$ cat src/rtl/ps2_mouse_packet_rx_pkg.sv
// Shared PS/2 frame constants, FSM encodings and StatusByte bit positions
// for the mouse packet receiver.
package ps2_mouse_packet_rx_pkg;
    localparam int   FRAME_BITS = 11;
    localparam int   DATA_BITS  = FRAME_BITS - 3;
    localparam logic START_BIT  = 1'b0;
    localparam logic STOP_BIT   = 1'b1;

    localparam int YOVF  = 7;
    localparam int XOVF  = 6;
    localparam int YSIGN = 5;
    localparam int XSIGN = 4;
    localparam int ALIGN = 3;

    typedef enum logic [1:0] {BIT_IDLE, BIT_DATA, BIT_PARITY, BIT_STOP} bit_state_t;
    typedef enum logic [1:0] {B0, B1, B2} byte_state_t;

    // Odd parity: data bits plus parity bit must contain an odd number of ones.
    function automatic logic odd_parity_ok(input logic [7:0] d, input logic p);
        return ^{d, p};
    endfunction
endpackage

$ cat src/rtl/ps2_mouse_packet_rx_if.sv
// PS/2 line inputs and packet outputs of the mouse receiver.
interface ps2_mouse_packet_rx_if;
    logic       ps2_clk;
    logic       ps2_data;
    logic [7:0] StatusByte;
    logic [7:0] XByte;
    logic [7:0] YByte;
    logic       trig_en;
    logic       frame_err;

    modport master (output ps2_clk, ps2_data,
                    input  StatusByte, XByte, YByte, trig_en, frame_err);
    modport slave  (input  ps2_clk, ps2_data,
                    output StatusByte, XByte, YByte, trig_en, frame_err);
endinterface

$ cat src/rtl/ps2_mouse_packet_rx_frame_rx.sv
// Line synchroniser, ps2_clk glitch filter, 11-bit frame deserialiser and
// inactivity timeout.
module ps2_frame_rx
    import ps2_mouse_packet_rx_pkg::*;
#(
    parameter int FILTER_LEN     = 8,
    parameter int TIMEOUT_CYCLES = 100000
) (
    input  logic       clk,
    input  logic       rst_n,
    input  logic       ps2_clk,
    input  logic       ps2_data,
    input  logic       pkt_busy,
    output logic [7:0] rx_byte,
    output logic       byte_valid,
    output logic       byte_err,
    output logic       timeout
);
    localparam int FW = $clog2(FILTER_LEN + 1);
    localparam int TW = $clog2(TIMEOUT_CYCLES + 1);

    logic [1:0]    clk_sync, data_sync;
    logic [FW-1:0] flt_cnt;
    logic          filt, filt_d;
    logic          strobe;
    logic [TW-1:0] to_cnt;
    logic          active, to_hit;
    bit_state_t    state;
    logic [2:0]    bit_cnt;
    logic [7:0]    shreg;
    logic          par;

    always_ff @(posedge clk or negedge rst_n) begin
        if (!rst_n) begin
            clk_sync  <= 2'b11;
            data_sync <= 2'b11;
            flt_cnt   <= '0;
            filt      <= 1'b1;
            filt_d    <= 1'b1;
        end else begin
            clk_sync  <= {clk_sync[0], ps2_clk};
            data_sync <= {data_sync[0], ps2_data};
            filt_d    <= filt;
            // Any sample agreeing with the filtered level restarts the run count.
            if (clk_sync[1] == filt) begin
                flt_cnt <= '0;
            end else if (flt_cnt == FW'(FILTER_LEN - 1)) begin
                filt    <= clk_sync[1];
                flt_cnt <= '0;
            end else begin
                flt_cnt <= flt_cnt + 1'b1;
            end
        end
    end

    assign strobe  = filt_d & ~filt;
    assign active  = (state != BIT_IDLE) || pkt_busy;
    assign to_hit  = active && !strobe && (to_cnt == TW'(TIMEOUT_CYCLES - 1));
    assign rx_byte = shreg;

    always_ff @(posedge clk or negedge rst_n) begin
        if (!rst_n) begin
            state      <= BIT_IDLE;
            bit_cnt    <= '0;
            shreg      <= '0;
            par        <= 1'b0;
            to_cnt     <= '0;
            byte_valid <= 1'b0;
            byte_err   <= 1'b0;
            timeout    <= 1'b0;
        end else begin
            byte_valid <= 1'b0;
            byte_err   <= 1'b0;
            timeout    <= 1'b0;
            if (strobe)
                to_cnt <= '0;
            else if (active && to_cnt != TW'(TIMEOUT_CYCLES))
                to_cnt <= to_cnt + 1'b1;

            if (to_hit) begin
                state   <= BIT_IDLE;
                timeout <= 1'b1;
            end else if (strobe) begin
                case (state)
                    BIT_IDLE: if (data_sync[1] == START_BIT) begin
                        state   <= BIT_DATA;
                        bit_cnt <= '0;
                    end
                    BIT_DATA: begin
                        shreg   <= {data_sync[1], shreg[7:1]};
                        bit_cnt <= bit_cnt + 1'b1;
                        if (bit_cnt == 3'(DATA_BITS - 1)) state <= BIT_PARITY;
                    end
                    BIT_PARITY: begin
                        par   <= data_sync[1];
                        state <= BIT_STOP;
                    end
                    BIT_STOP: begin
                        if (data_sync[1] == STOP_BIT && odd_parity_ok(shreg, par))
                            byte_valid <= 1'b1;
                        else
                            byte_err <= 1'b1;
                        state <= BIT_IDLE;
                    end
                    default: state <= BIT_IDLE;
                endcase
            end
        end
    end
endmodule

$ cat src/rtl/ps2_mouse_packet_rx.sv
// PS/2 mouse receiver top: aligns received bytes into 3-byte movement packets
// and publishes them with a one-cycle trig_en.
module ps2_mouse_packet_rx
    import ps2_mouse_packet_rx_pkg::*;
#(
    parameter int FILTER_LEN     = 8,
    parameter int TIMEOUT_CYCLES = 100000
) (
    input logic            clk,
    input logic            rst_n,
    ps2_mouse_packet_rx_if.slave bus
);
    byte_state_t bstate;
    logic [7:0]  rx_byte, stat_h, x_h;
    logic [7:0]  stat_q, x_q, y_q;
    logic        byte_valid, byte_err, timeout;
    logic        trig_q, ferr_q;

    ps2_frame_rx #(
        .FILTER_LEN    (FILTER_LEN),
        .TIMEOUT_CYCLES(TIMEOUT_CYCLES)
    ) u_frame (
        .clk       (clk),
        .rst_n     (rst_n),
        .ps2_clk   (bus.ps2_clk),
        .ps2_data  (bus.ps2_data),
        .pkt_busy  (bstate != B0),
        .rx_byte   (rx_byte),
        .byte_valid(byte_valid),
        .byte_err  (byte_err),
        .timeout   (timeout)
    );

    always_ff @(posedge clk or negedge rst_n) begin
        if (!rst_n) begin
            bstate <= B0;
            stat_h <= '0;
            x_h    <= '0;
            stat_q <= '0;
            x_q    <= '0;
            y_q    <= '0;
            trig_q <= 1'b0;
            ferr_q <= 1'b0;
        end else begin
            trig_q <= 1'b0;
            ferr_q <= byte_err | timeout;
            if (byte_err || timeout) begin
                bstate <= B0;
            end else if (byte_valid) begin
                case (bstate)
                    // Only a byte with the always-one bit set can start a packet.
                    B0: if (rx_byte[ALIGN]) begin
                        stat_h <= rx_byte;
                        bstate <= B1;
                    end
                    B1: begin
                        x_h    <= rx_byte;
                        bstate <= B2;
                    end
                    B2: begin
                        stat_q <= stat_h;
                        x_q    <= x_h;
                        y_q    <= rx_byte;
                        trig_q <= 1'b1;
                        bstate <= B0;
                    end
                    default: bstate <= B0;
                endcase
            end
        end
    end

    assign bus.StatusByte = stat_q;
    assign bus.XByte      = x_q;
    assign bus.YByte      = y_q;
    assign bus.trig_en    = trig_q;
    assign bus.frame_err  = ferr_q;
endmodule

$ cat src/flat_wrapper.sv
// flat-port wrapper written by rule: the top's interface ports become plain ports
module ps2_mouse_packet_rx_flat import ps2_mouse_packet_rx_pkg::*;
#(
    parameter int FILTER_LEN     = 8,
    parameter int TIMEOUT_CYCLES = 100000
)
  (clk, rst_n, bus_ps2_clk, bus_ps2_data, bus_StatusByte, bus_XByte, bus_YByte, bus_trig_en, bus_frame_err);
  ps2_mouse_packet_rx_if bus_i ();
  input logic clk;
  input logic rst_n;
  input wire logic [$bits(bus_i.ps2_clk)-1:0] bus_ps2_clk;
  input wire logic [$bits(bus_i.ps2_data)-1:0] bus_ps2_data;
  output wire logic [$bits(bus_i.StatusByte)-1:0] bus_StatusByte;
  output wire logic [$bits(bus_i.XByte)-1:0] bus_XByte;
  output wire logic [$bits(bus_i.YByte)-1:0] bus_YByte;
  output wire logic [$bits(bus_i.trig_en)-1:0] bus_trig_en;
  output wire logic [$bits(bus_i.frame_err)-1:0] bus_frame_err;
  assign bus_i.ps2_clk = bus_ps2_clk;
  assign bus_i.ps2_data = bus_ps2_data;
  assign bus_StatusByte = bus_i.StatusByte;
  assign bus_XByte = bus_i.XByte;
  assign bus_YByte = bus_i.YByte;
  assign bus_trig_en = bus_i.trig_en;
  assign bus_frame_err = bus_i.frame_err;
  ps2_mouse_packet_rx #(.FILTER_LEN(FILTER_LEN), .TIMEOUT_CYCLES(TIMEOUT_CYCLES)) u_core (.clk(clk), .rst_n(rst_n), .bus(bus_i));
endmodule
$ cat config.mk
export PLATFORM = ihp-sg13g2
export DESIGN_NAME = ps2_mouse_packet_rx_flat
export DESIGN_NICKNAME = d
export VERILOG_FILES = /design/src/rtl/ps2_mouse_packet_rx_pkg.sv /design/src/rtl/ps2_mouse_packet_rx_if.sv /design/src/rtl/ps2_mouse_packet_rx_frame_rx.sv /design/src/rtl/ps2_mouse_packet_rx.sv /design/src/flat_wrapper.sv
export SDC_FILE = /design/constraint.sdc
export NUM_CORES = 1
export LEC_CHECK = 0
export BUFFER_PORTS_ARGS = -buffer_cell sg13g2_buf_2
export CAP_MARGIN = 20
export CORE_UTILIZATION = 36
export CTS_CLUSTER_SIZE = 4
export DETAILED_ROUTE_END_ITERATION = 8
export GPL_TIMING_DRIVEN = 0
export PLACE_DENSITY = 0.51
export SYNTH_ARGS = -nofsm -noshare
export SYNTH_HDL_FRONTEND = slang
export SYNTH_SLANG_ARGS = --single-unit
$ cat constraint.sdc
create_clock -name clk -period 1.4 [get_ports clk]
set_clock_uncertainty 0.15 [all_clocks]
set_input_delay 0.28 -clock clk [delete_from_list [all_inputs] [get_ports clk]]
set_output_delay 0.28 -clock clk [all_outputs]
set_load 0.1 [all_outputs]
Word-level counts from Yosys, hierarchy flattened
Cells that the tools add are included.
W data, S select, Z words.
{ "totals": {"ff_bits": 88, "in_bits": 4, "output_inout_bits": 26, "elab_cells": 96} }
{ "classes": {"add_sub_neg": 3, "eq_ne": 14, "n_mux": 27, "n_bitwise": 6, "reduce_logical": 25} }
{ "op_table": {"columns": ["op", "n"], "rows": [
  ["$mux W17", 2],
  ["$add A17 B1 Y17 const B", 1],
  ["$eq A17 B17 Y1 const B", 1],
  ["$ne A17 B17 Y1 const B", 1],
  ["$reduce_and A3 Y1", 5],
  ["$mux W2", 7],
  ["$mux W1", 12],
  ["$reduce_bool A2 Y1", 6],
  ["$reduce_xor A9 Y1", 1],
  ["$mux W4", 2],
  ["$pmux W2 S4", 1],
  ["$reduce_and A4 Y1", 2],
  ["$eq A2 B2 Y1 const B", 3],
  ["$ne A3 B3 Y1 const B", 2],
  ["$pmux W3 S2", 1],
  ["$add A4 B1 Y4 const B", 1],
  ["$eq A2 B1 Y1 const B", 2],
  ["$eq A4 B3 Y1 const B", 1],
  ["$logic_and A1 B1 Y1", 4],
  ["$logic_not A2 Y1", 2],
  ["$not A1 Y1", 4],
  ["$pmux W2 S2", 1],
  ["$reduce_and A2 Y1", 2],
  ["$add A3 B1 Y3 const B", 1],
  ["9 further kinds", 10]
]} }

Depth between registers and ports, before layout
Gate-level depths: netlist (run 1).
{ "depth": {"depth_word": 7, "mapped_depth": 6, "depth_no_buf": 5} }

Hierarchy
From an unflattened synthesis (run 1), not the netlist that was laid out.
{ "hier_totals": {"cells_unflattened": 284, "hier_area_um2": 6675.1} }
{ "by_module_without_submodules": {"columns": ["mod", "instances", "cells_per_inst", "area_each_um2"], "rows": [
  ["ps2_frame_rx", 1, 179, 3590.6],
  ["ps2_mouse_packet_rx", 1, 105, 3084.5]
]} }

Worst setup path after synthesis (run 1)
OpenSTA, ideal clock, no wires.
{ "synth_timing": {"path_type": "reg2reg", "startpoint": "register u_core.u_frame.to_cnt[5]", "endpoint": "register u_core.u_frame.to_cnt[16]", "setup_time_ns": 0.122, "t_arrival_ns": 0.951, "t_required_ns": 1.128, "slack_ns": 0.177, "path_stages_with_launch": 6, "n_path_buf": 0, "period_less_slack_ns": 1.223, "cell_sequence": "dfrbpq_1 nand4_1 nor4_2 nand4_1 xor2_1 nor2_1"} }
{ "synth_via": {"elab_chain_cells": 3} }
{ "synth_rtl": {"columns": ["item", "line", "source"], "rows": [
  ["start, declared", "ps2_mouse_packet_rx_frame_rx.sv:26", "logic [TW-1:0] to_cnt;"],
  ["start signal, assigned", "ps2_mouse_packet_rx_frame_rx.sv:78", "to_cnt <= to_cnt + 1'b1;"],
  ["$add A17 B1 Y17 or $ne A17 B17 Y1 (tied branches)", "ps2_mouse_packet_rx_frame_rx.sv:78, ps2_mouse_packet_rx_frame_rx.sv:77", null],
  ["$mux W17 or $logic_and A1 B1 Y1 (tied branches)", "ps2_mouse_packet_rx_frame_rx.sv:77", "else if (active && to_cnt != TW'(TIMEOUT_CYCLES))"],
  ["$mux W17 or $reduce_bool A2 Y1 (tied branches)", null, null]
]} }
Parallel ways exist; a longest one is shown, timed or not. The select of a mux whose other input is x is not followed.
A chain may end at the register's enable or synchronous reset.

Final worst setup path (run 1)
{ "layout_timing": {"startpoint": "register u_core.u_frame.state[1]", "endpoint": "register u_core.u_frame.state[0]"} }
{ "layout_via": {"elab_chain_cells": 6} }
{ "layout_rtl": {"columns": ["item", "line", "source"], "rows": [
  ["start, declared", "ps2_mouse_packet_rx_frame_rx.sv:28", "bit_state_t state;"],
  ["start signal, assigned", "ps2_mouse_packet_rx_frame_rx.sv:63", "state <= BIT_IDLE;"],
  ["start signal, assigned", "ps2_mouse_packet_rx_frame_rx.sv:81", "state <= BIT_IDLE;"],
  ["start signal, assigned", "ps2_mouse_packet_rx_frame_rx.sv:86", "state <= BIT_DATA;"],
  ["$reduce_bool A2 Y1 (*)", "ps2_mouse_packet_rx_frame_rx.sv:57", "assign active = (state != BIT_IDLE) || pkt_busy;"],
  ["$logic_or A1 B1 Y1 (*)", "ps2_mouse_packet_rx_frame_rx.sv:57", null],
  ["$logic_and A1 B1 Y1 (*) (2 in a row)", "ps2_mouse_packet_rx_frame_rx.sv:58", "assign to_hit = active && !strobe && (to_cnt == TW'(TIMEOUT_CYCLES - 1));"],
  ["net u_core.u_frame.to_hit", "ps2_mouse_packet_rx_frame_rx.sv:27", "logic active, to_hit;"],
  ["$ne A3 B3 Y1 (no source line) or $reduce_bool A2 Y1 (tied branches)", null, null],
  ["$reduce_and A3 Y1 (no source line)", null, null]
]} }
Mark *: on every way through the listed nets, which the timed path passes. The rest lies on a longest branch. The select of a mux whose other input is x is not followed.

==> results of run 1 <==
==> routing by layer <==
metal | global-route usage, % | routed length (um) | vias up
Metal3 | 7.75 | 4350 | 14
Metal5 | 0 | 0 | -
Metal4 | 0 | 43 | 0
Metal1 | - | - | 1211
Metal2 | 11.8 | 5430 | 972
==> power groups by stage <==
stage | logic (mW) | registers, mW | clock network (mW)
after floorplan | 0.379 | 3.82 | 0
after CTS | 0.530 | 3.82 | 1.56
final | 0.536 | 3.83 | 1.52
after detailed placement | 0.514 | 3.86 | 0
after global placement | 0.481 | 3.86 | 0
after global routing | 0.603 | 3.85 | 1.68
==> logic make-up (layout without fill, tap and decap cells) <==
group	count (synthesis)	after routing
AOI/OAI and AO/OA	11	11
xor gates and xnor gates	26	26
buffers and inverters	17	108
and+or+nand+nor	87	87
muxes	52	52
DFF	88	88
==> worst paths after layout <==
path,from,to,slack (ns),cells after the start
setup / recovery,u_core.u_frame.state[1],u_core.u_frame.state[0],0.09,7
hold / removal,u_core.u_frame.data_sync[0],u_core.u_frame.data_sync[1],0.05,0
setup reg to reg,u_core.u_frame.state[1],u_core.u_frame.state[0],0.09,7
hold reg to reg,u_core.u_frame.data_sync[0],u_core.u_frame.data_sync[1],0.05,0
max in group asynchronous,rst_n,u_core.u_frame.to_cnt[4],0.32,4
min in group asynchronous,rst_n,u_core.x_h[6],0.13,2
==> registers in the layout, summed over array words and instances, names as in the netlist <==
signal	count
u_core.bstate	2
u_core.bus.StatusByte	8
u_core.bus.XByte	8
u_core.bus.YByte	8
u_core.bus.frame_err	1
u_core.bus.trig_en	1
u_core.stat_h	8
u_core.u_frame.bit_cnt	3
u_core.u_frame.byte_err	1
u_core.u_frame.byte_valid	1
u_core.u_frame.clk_sync	2
u_core.u_frame.data_sync	2
u_core.u_frame.filt	1
u_core.u_frame.filt_d	1
u_core.u_frame.flt_cnt	4
u_core.u_frame.par	1
u_core.u_frame.rx_byte	8
u_core.u_frame.state	2
u_core.u_frame.timeout	1
u_core.u_frame.to_cnt	17
u_core.x_h	8
==> final cells by class <==
type	count	area [sq um]	area share, %
Sequential cell	88	4320	55.6
Inverter	9	49.0	0.631
Multi-Input combinational cell	176	2240	28.9
Clock inverter	8	43.5	0.561
Timing Repair Buffer	66	601	7.74
Clock buffer	17	392	5.05
Buffer	8	116	1.50
==> stage by stage <==
| stage | power [mW] | TNS, ns |
|---|---|---|
| 2_1_floorplan | 4.20 | 0 |
| 3_3_place_gp | 4.34 | -34.31 |
| 3_5_place_dp | 4.37 | -5.75 |
| 4_1_cts | 5.92 | 0 |
| 5_1_grt | 6.13 | -0.000542 |
| 6_report | 5.88 | 0 |
==> layout by cell type (no fill, tap or decap) <==
cell type,synthesis,final
nand2b_1,2,2
buf_1,3,29
nor2_2,1,2
nand3b_1,1,1
inv_1,9,17
and2_1,3,3
xnor2_1,15,15
nor3_1,6,5
or2_1,2,2
mux2_1,52,52
nor2_1,30,29
nand3_1,8,8
and3_1,1,1
buf_8,3,21
nor2b_2,0,1
nor4_2,3,3
a22oi_1,2,2
xor2_1,11,11
nor4_1,4,4
nand2_1,14,13
nor2b_1,3,2
nand4_1,6,6
dfrbpq_2,0,3
a21oi_1,6,6
and4_1,1,1
o21ai_1,2,2
nand2_2,0,1
a21o_1,1,1
dlygate4sd3_1,0,2
buf_4,1,3
buf_2,1,36
nor3_2,2,3
dfrbpq_1,88,85
==> critical path, stage by stage, from the launching register on <==
cell	delay, ns
dfrbpq_1	0.19
buf_8	0.07
buf_4	0.10
nor4_2	0.07
nor2_2	0.12
nand4_1	0.18
nor4_2	0.22
nor3_1	0.09
==> what timing repair did <==
action | CTS | global route
endpoints found under the setup margin | 41 | 48
endpoints found under the hold margin | 2 | 0
pin swaps | 2 | 4
setup buffers | 4 | 10
resized for setup | 5 | 9
hold buffers | 2 | 0
==> results.yml, run 1 <==
logic_synthesis:
  synth_flop_cell: "dfrbpq_1"
  ys_top_cells_by_area: "dfrbpq_1, mux2_1, nor2_1"
  synth_comb_area_leader: "multiplexers"
  synth-simple-area-share_pct: 11.9
  yosysMostFrequentCell: "dfrbpq_1"
  synthTopCellsByCount: "dfrbpq_1, mux2_1, nor2_1"
  syn_area_sq_mm: 0.00670
  synth_top_area_share_pct: 64.4
  synth_top_area_cell: "dfrbpq_1"
  synthXorXnorAreaFrac_pct: 5.63
  syn_nets: 285
  ys_ff_latch: 88
  synthMuxAreaShare_pct: 14.1
  syn_inst: 281
  syn_area_per_cell_sq_um: 23.8
  synth_compound_area_share_pct: 1.60
  post_synth_num_cell_types: 29
  yosys_warnings: 1
  synth-seq-area-share_pct: 64.4
timing:
  maxSlewHeadroom_pct: 87.7
  finalCriticalPeriod_ns: 1.31
  drv_fanout: 1
  whs_ns: 0.0462
  final_max_slew_viol_count: 0
  hold_viol: 0
  fin_crit_sh_pct: 93.9
  tightest_slew_ns: 0.309
  fin_ws_ns: 0.0859
  setup_violations: 0
  max_freq_ghz: 0.761
power:
  seq_power_share_pct: 65.1
  pwr-share-comb_pct: 9.1
  power_density_mw_per_mm2: 758
  internal-power_mw: 4.82
  vdd_drop_max_v: 0.00963
  swShare_pct: 18.1
  p_leak_nw: 684
  power_frac_clock_pct: 25.8
  switchingPower_mw: 1.06
layout:
  areaGrowthSynthToFinish_pct: 15.8
  final_util_pct: 43.2
  postLayoutCellArea_sq_mm: 0.00776
  final_cells: 372
  layout-drive-gt1-share_pct: 19.6
  fin_nets: 370
  antenna_cells: 0
  fillerInstances: 1056
run:
  drv_cap: 0
setup_path:
  cp_max_fo: 8
  worstSetupPathType: "reg -> reg"
  crit_arrival_ns: 1.37
  worstSetupStartpointType: "flip-flop"
  end_kind: "flip-flop"
  crit_required_ns: 1.46
clock_tree:
  ctsRootBufferMaster: "buf_4"
  h-tree-depth: 4
  cts.path.max_buffers: 2
  cts_made_buffers: 17
  tritoncts: "built"
  clk_latency_ns: 0.33
  clkTransAtPathRegs_ns: 0.03
  cts_sinks: 88
route:
  firstDrtPassIters: 4
  via_per_inst: 5.91
  wirelength_um: 9830
  ant_nets: 0
  drc_errors: 0
  drt_iter0_drc: 57
  dr_total_vias: 2197
  wire_per_inst_um: 26.4
placement:
  placed_area_sq_mm: 0.00711
  hpwl_um: 6850
  place_ws_ns: -0.277
  gp_congestion: 0.448
  dp_cells: 331
  io_buffers: 29
floorplan:
  die_area_sq_mm: 0.0294
  die_h_um: 171
  tapCellCount: 0
  rows: 35
  coreArea_sq_mm: 0.0180
  start_util_pct: 37.3
  io_pins: 30
  die-width_um: 171
global_route:
  grt_pass1_wl_um: 15400
  grt_overflow: 0
  antenna_found_initial: 0
  grtUsageTotal_pct: 4.78
  grt_pass1_vias: 2369
  grt_start_max_net_pins: 17
run_status:
  status: "finished with violations"
  violations: "fanout limit"
min_path:
  hp-class: "reg -> reg"
Power figures use the tool's default switching activity.
==> inputs of run 2 (changes only) <==
--- a/config.mk
+++ b/config.mk
@@ -11,6 +11,7 @@
 export CTS_CLUSTER_SIZE = 4
 export DETAILED_ROUTE_END_ITERATION = 8
 export GPL_TIMING_DRIVEN = 0
+export MAX_ROUTING_LAYER = Metal4
 export PLACE_DENSITY = 0.51
 export SYNTH_ARGS = -nofsm -noshare
 export SYNTH_HDL_FRONTEND = slang
==> run 2 against run 1 <==
  * The flow still finishes with violations (fanout limit)
  * Register-to-register slack is essentially flat
  * Global-route usage grew 1.8 points
  * Critical path depth is the same
  * Clock-buffer cell count is the same
  * Critical path type unchanged
  * Largest cell class unchanged
==> results.yml, run 2 (same netlist as run 1, synthesis figures left out) <==
clock_tree:
  clk_latency_ns: 0.33
  h-tree-depth: 4
  clkTransAtPathRegs_ns: 0.04
  tritoncts: "built"
  cts_made_buffers: 17
  cts_sinks: 88
  ctsRootBufferMaster: "buf_4"
  cts.path.max_buffers: 2
global_route:
  grt_overflow: 0
  antenna_found_initial: 0
  grt_pass1_vias: 2377
  grt_pass1_wl_um: 15400
  grtUsageTotal_pct: 6.61
  grt_start_max_net_pins: 17
setup_path:
  worstSetupStartpoint: "u_core.u_frame.state[1]"
  worstReg2RegEnd: "u_core.u_frame.state[0]"
  crit_top_cell: "nor4_2"
  crit_arrival_ns: 1.36
  worstSetupPathType: "reg -> reg"
  critPathSlowestCell: "nor4_2"
  critPathMaxStageDelay_ns: 0.21
  path_cells: "buf_8, buf_4, nor4_2, nor2_2, nand4_1, nor4_2, nor3_1"
  reg2reg_depth: 7
  worstSetupStartpointType: "flip-flop"
  cp_max_fo: 8
  rr_startpoint: "u_core.u_frame.state[1]"
  r2r_slack_ns: 0.09
  worstSetupEndpoint: "u_core.u_frame.state[0]"
  crit_required_ns: 1.46
  end_kind: "flip-flop"
timing:
  tightest_slew_ns: 0.312
  drv_fanout: 1
  fin_ws_ns: 0.0921
  max_freq_ghz: 0.765
  hold_viol: 0
  whs_ns: 0.0462
  setup_violations: 0
  setup_tns_ns: 0
  fin_crit_sh_pct: 93.4
  finalCriticalPeriod_ns: 1.31
  final_max_slew_viol_count: 0
  maxSlewHeadroom_pct: 87.5
min_path:
  min_from: "u_core.u_frame.data_sync[0]"
  hp-class: "reg -> reg"
  whs_path_depth: 0
power:
  vdd_drop_max_v: 0.00960
  power_mw: 5.88
  p_leak_nw: 684
  power_density_mw_per_mm2: 758
route:
  wirelength_um: 9810
  via_per_inst: 5.82
  drc_errors: 0
  firstDrtPassIters: 4
  drt_iter0_drc: 61
  ant_nets: 0
  wire_per_inst_um: 26.4
  dr_total_vias: 2166
layout:
  final_util_pct: 43.2
  largest_reg_flops: 17
  max_flop_register: "u_core.u_frame.to_cnt"
  areaGrowthSynthToFinish_pct: 15.8
  layout_commonest_cell: "dfrbpq_1"
  layout_common_cells: "dfrbpq_1, mux2_1, buf_2, nor2_1, buf_1"
  fin_nets: 370
  regArea_sq_mm: 0.00431
  postLayoutCellArea_sq_mm: 0.00776
  final_cells: 372
  multi_input_area_sq_mm: 0.00224
  layout-drive-gt1-share_pct: 19.4
  fillerInstances: 1055
  antenna_cells: 0
placement:
  dp_cells: 331
  placed_area_sq_mm: 0.00711
  hpwl_um: 6850
  place_ws_ns: -0.277
  gp_congestion: 0.549
  io_buffers: 29
floorplan:
  start_util_pct: 37.3
  die_area_sq_mm: 0.0294
  tapCellCount: 0
  die-width_um: 171
  die_h_um: 171
  rows: 35
  coreArea_sq_mm: 0.0180
  io_pins: 30
run:
  drv_cap: 0
run_status:
  violations: "fanout limit"
  status: "finished with violations"
[run 2: worst max-delay path: cells and delay by family (launching register included)]
family | cells | cell delay [ns]
buffers and inverters | 2 | 0.17
flip-flops | 1 | 0.19
AND/OR/NAND/NOR | 5 | 0.67
[run 2: what timing repair did]
action / in CTS / in global routing
hold endpoints to repair: 2 / 0
hold buffers: 2 / 0
pin swaps: 2 / 4
setup buffers: 4 / 10
gates resized for setup: 5 / 8
setup endpoints to repair: 41 / 47
[run 2: area by class of cell]
type                    instances  share of cell area (%)
flip-flops and latches         88                    55.6
plain buffers                   8                    1.50
inverters                       9                   0.632
repair buffers                 66                    7.74
clock buffers                  17                    5.05
multi-input cells             176                    28.9
clock inverters                 8                   0.561
[run 2: how the worst min path moves through the flow]
| stage | end | slack [ns] |
|---|---|---|
| 5_1_grt | u_core.u_frame.clk_sync[1] | 0.05 |
| 3_3_place_gp | u_core.u_frame.clk_sync[1] | 0.04 |
| 4_1_cts | u_core.u_frame.clk_sync[1] | 0.05 |
| 6_report | u_core.u_frame.data_sync[1] | 0.05 |
| 3_5_place_dp | u_core.u_frame.clk_sync[1] | 0.03 |
| 2_1_floorplan | u_core.u_frame.clk_sync[1] | 0.03 |
[run 2: power by group]
part / switching [mW] / internal (mW)
Sequential: 0.151 / 3.67
Combinational: 0.270 / 0.264
Clock: 0.639 / 0.878
Total: 1.06 / 4.82
[run 2: routing by layer]
| metal | track usage, % | wire (um) | up-vias |
|---|---|---|---|
| Metal3 | 7.81 | 4360 | 10 |
| Metal1 | - | - | 1210 |
| Metal2 | 11.7 | 5410 | 946 |
| Metal5 | - | 0 | - |
| Metal4 | 0 | 36 | 0 |
==> inputs of run 3 (changes only) <==
--- a/config.mk
+++ b/config.mk
@@ -5,6 +5,7 @@
 export SDC_FILE = /design/constraint.sdc
 export NUM_CORES = 1
 export LEC_CHECK = 0
+export ABC_AREA = 1
 export BUFFER_PORTS_ARGS = -buffer_cell sg13g2_buf_2
 export CAP_MARGIN = 20
 export CORE_UTILIZATION = 36
==> run 3 against run 2 <==
  * The run still ends with fanout limit unresolved
  * Clock power about the same
  * Synthesized cell count up 27%
  * Non-clock buffer count up 6
  * Area after synthesis decreased by 0.19%
  * Utilization hardly changed
  * Largest power group unchanged
  * Cell area hardly changed
  * Final cell count increased by 22%
  * Register-to-register slack got worse by 0.06 ns
  * Critical endpoint is now u_core.u_frame.to_cnt[13]
==> results.yml, run 3 <==
layout:
  antenna_cells: 0
  areaGrowthSynthToFinish_pct: 16.1
  largest_reg_flops: 17
  fin_nets: 450
  multi_input_area_sq_mm: 0.00210
  layout_commonest_cell: "dfrbpq_1"
  final_util_pct: 43.2
  regArea_sq_mm: 0.00432
  fillerInstances: 1098
  postLayoutCellArea_sq_mm: 0.00776
  max_flop_register: "u_core.u_frame.to_cnt"
  layout_common_cells: "dfrbpq_1, nand2_1, inv_1, o21ai_1, buf_1"
  layout-drive-gt1-share_pct: 16.4
global_route:
  antenna_found_initial: 0
  grt_start_max_net_pins: 17
  grt_pass1_wl_um: 16700
  grt_overflow: 0
  grt_pass1_vias: 2764
  grtUsageTotal_pct: 6.94
setup_path:
  worstSetupStartpointType: "flip-flop"
  crit_arrival_ns: 1.43
  critPathMaxStageDelay_ns: 0.19
  end_kind: "flip-flop"
  crit_required_ns: 1.46
  critPathSlowestCell: "dfrbpq_2"
  path_cells: "nand3_1, nor3_2, nand3_1, buf_4, nor3_2, buf_2, and2_1, nor2_1, nor2_1"
  worstSetupPathType: "reg -> reg"
  cp_max_fo: 4
logic_synthesis:
  ys_ff_latch: 88
  synth-simple-area-share_pct: 16.4
  post_synth_num_cell_types: 24
  synth_top_area_share_pct: 64.5
  synth_comb_area_leader: "simple AND/OR/NAND/NOR gates"
  synthMuxAreaShare_pct: 4.64
  syn_inst: 358
  syn_nets: 362
  syn_area_sq_mm: 0.00669
  synth_compound_area_share_pct: 8.11
  yosysMostFrequentCell: "dfrbpq_1"
  synth_flop_cell: "dfrbpq_1"
  synthXorXnorAreaFrac_pct: 1.95
  yosys_warnings: 1
  syn_area_per_cell_sq_um: 18.7
  synthTopCellsByCount: "dfrbpq_1, nand2_1, o21ai_1"
  ys_top_cells_by_area: "dfrbpq_1, nand2_1, o21ai_1"
  synth_top_area_cell: "dfrbpq_1"
  synth-seq-area-share_pct: 64.5
power:
  power_density_mw_per_mm2: 787
  switchingPower_mw: 1.17
  seq_power_share_pct: 63.0
  internal-power_mw: 4.93
  power_mw: 6.11
  pwr-share-comb_pct: 12.3
  power_frac_clock_pct: 24.7
  swShare_pct: 19.2
  p_leak_nw: 672
  vdd_drop_max_v: 0.00696
timing:
  setup_violations: 0
  drv_fanout: 1
  final_max_slew_viol_count: 0
  maxSlewHeadroom_pct: 90.7
  tightest_slew_ns: 0.234
  finalCriticalPeriod_ns: 1.36
  whs_ns: 0.0443
  rsz0062_at_grt: "yes"
  fin_crit_sh_pct: 97.4
  max_freq_ghz: 0.733
  hold_viol: 0
  setup_tns_ns: 0
placement:
  io_buffers: 29
  placed_area_sq_mm: 0.00712
  gp_congestion: 0.551
  hpwl_um: 7390
floorplan:
  io_pins: 30
  coreArea_sq_mm: 0.0180
  rows: 35
  die_h_um: 171
  die_area_sq_mm: 0.0293
  start_util_pct: 37.2
  tapCellCount: 0
  die-width_um: 171
clock_tree:
  ctsRootBufferMaster: "buf_4"
  clkTransAtPathRegs_ns: 0.04
  clk_latency_ns: 0.33
  cts_made_buffers: 17
  cts_sinks: 88
  tritoncts: "built"
  cts.path.max_buffers: 2
  h-tree-depth: 4
route:
  firstDrtPassIters: 4
  via_per_inst: 5.69
  drc_errors: 0
  ant_nets: 0
  drt_iter0_drc: 89
  wirelength_um: 10300
  wire_per_inst_um: 22.7
  dr_total_vias: 2572
run:
  drv_cap: 0
run_status:
  status: "finished with violations"
  violations: "fanout limit"
min_path:
  hp-class: "reg -> reg"
run 3: path summary, 6_finish.rpt:
check	startpoint	to	slack [ns]	cells past startpoint
min in group asynchronous	rst_n	u_core.u_frame.to_cnt[9]	0.27	3
max reg2reg	u_core.u_frame.to_cnt[0]	u_core.u_frame.to_cnt[13]	0.04	9
min	u_core.u_frame.data_sync[0]	u_core.u_frame.data_sync[1]	0.04	0
max in group asynchronous	rst_n	u_core.u_frame.par	0.45	4
min reg2reg	u_core.u_frame.data_sync[0]	u_core.u_frame.data_sync[1]	0.04	0
max	u_core.u_frame.to_cnt[0]	u_core.u_frame.to_cnt[13]	0.04	9
run 3: timing repair:
action / 4_1_cts / 5_1_grt
hold buffers: 2 / 0
setup endpoints to repair: 14 / 49
hold endpoints to repair: 2 / 0
pin swaps: 2 / 6
resized for setup: 3 / 17
setup buffers: 8 / 7
run 3: power by group through the flow:
| stage | sequential (mW) | combinational (mW) | clock, mW |
|---|---|---|---|
| 2_1_floorplan | 3.86 | 0.483 | 0 |
| 3_3_place_gp | 3.88 | 0.639 | 0 |
| 3_5_place_dp | 3.88 | 0.679 | 0 |
| 4_1_cts | 3.85 | 0.703 | 1.55 |
| 5_1_grt | 3.87 | 0.857 | 1.65 |
| 6_report | 3.85 | 0.754 | 1.51 |
run 3: per-layer routing:
layer / wire length [um] / GRT usage, % / part of all wire (%)
Metal2: 5500 / 11.8 / 54
Metal3: 4680 / 8.53 / 46
Metal4: 88 / 0.0621 / 0.86
Metal5: 0 / - / 0
run 3: layout make-up:
cell class	instances	area share [%]
Multi-Input combinational cell	219	27.1
Sequential cell	88	55.6
Clock buffer	17	5.05
Timing Repair Buffer	69	7.78
Clock inverter	8	0.561
Buffer	11	1.08
Inverter	40	2.83
run 3: worst max-delay path: cells and delay by family, from the launching register on:
family                 cells  cell delay, ns
buffers and inverters      2            0.24
DFF                        1            0.19
and+or+nand+nor            7            0.68
run 3: stage by stage:
stage | worst slack (ns) | cells
floorplan | 0.107 | 358
global placement | -0.394 | 387
detailed placement | -0.296 | 410
CTS | 0.000404 | 445
global route | -0.0803 | 452
finish | 0.0362 | 452
run 3: cells by family after synthesis:
| logic type | Yosys count |
|---|---|
| AO/OA/AOI/OAI | 59 |
| XOR/XNOR | 9 |
| buffers and inverters | 51 |
| flip-flops | 88 |
| multiplexers | 17 |
| AND/OR/NAND/NOR | 134 |
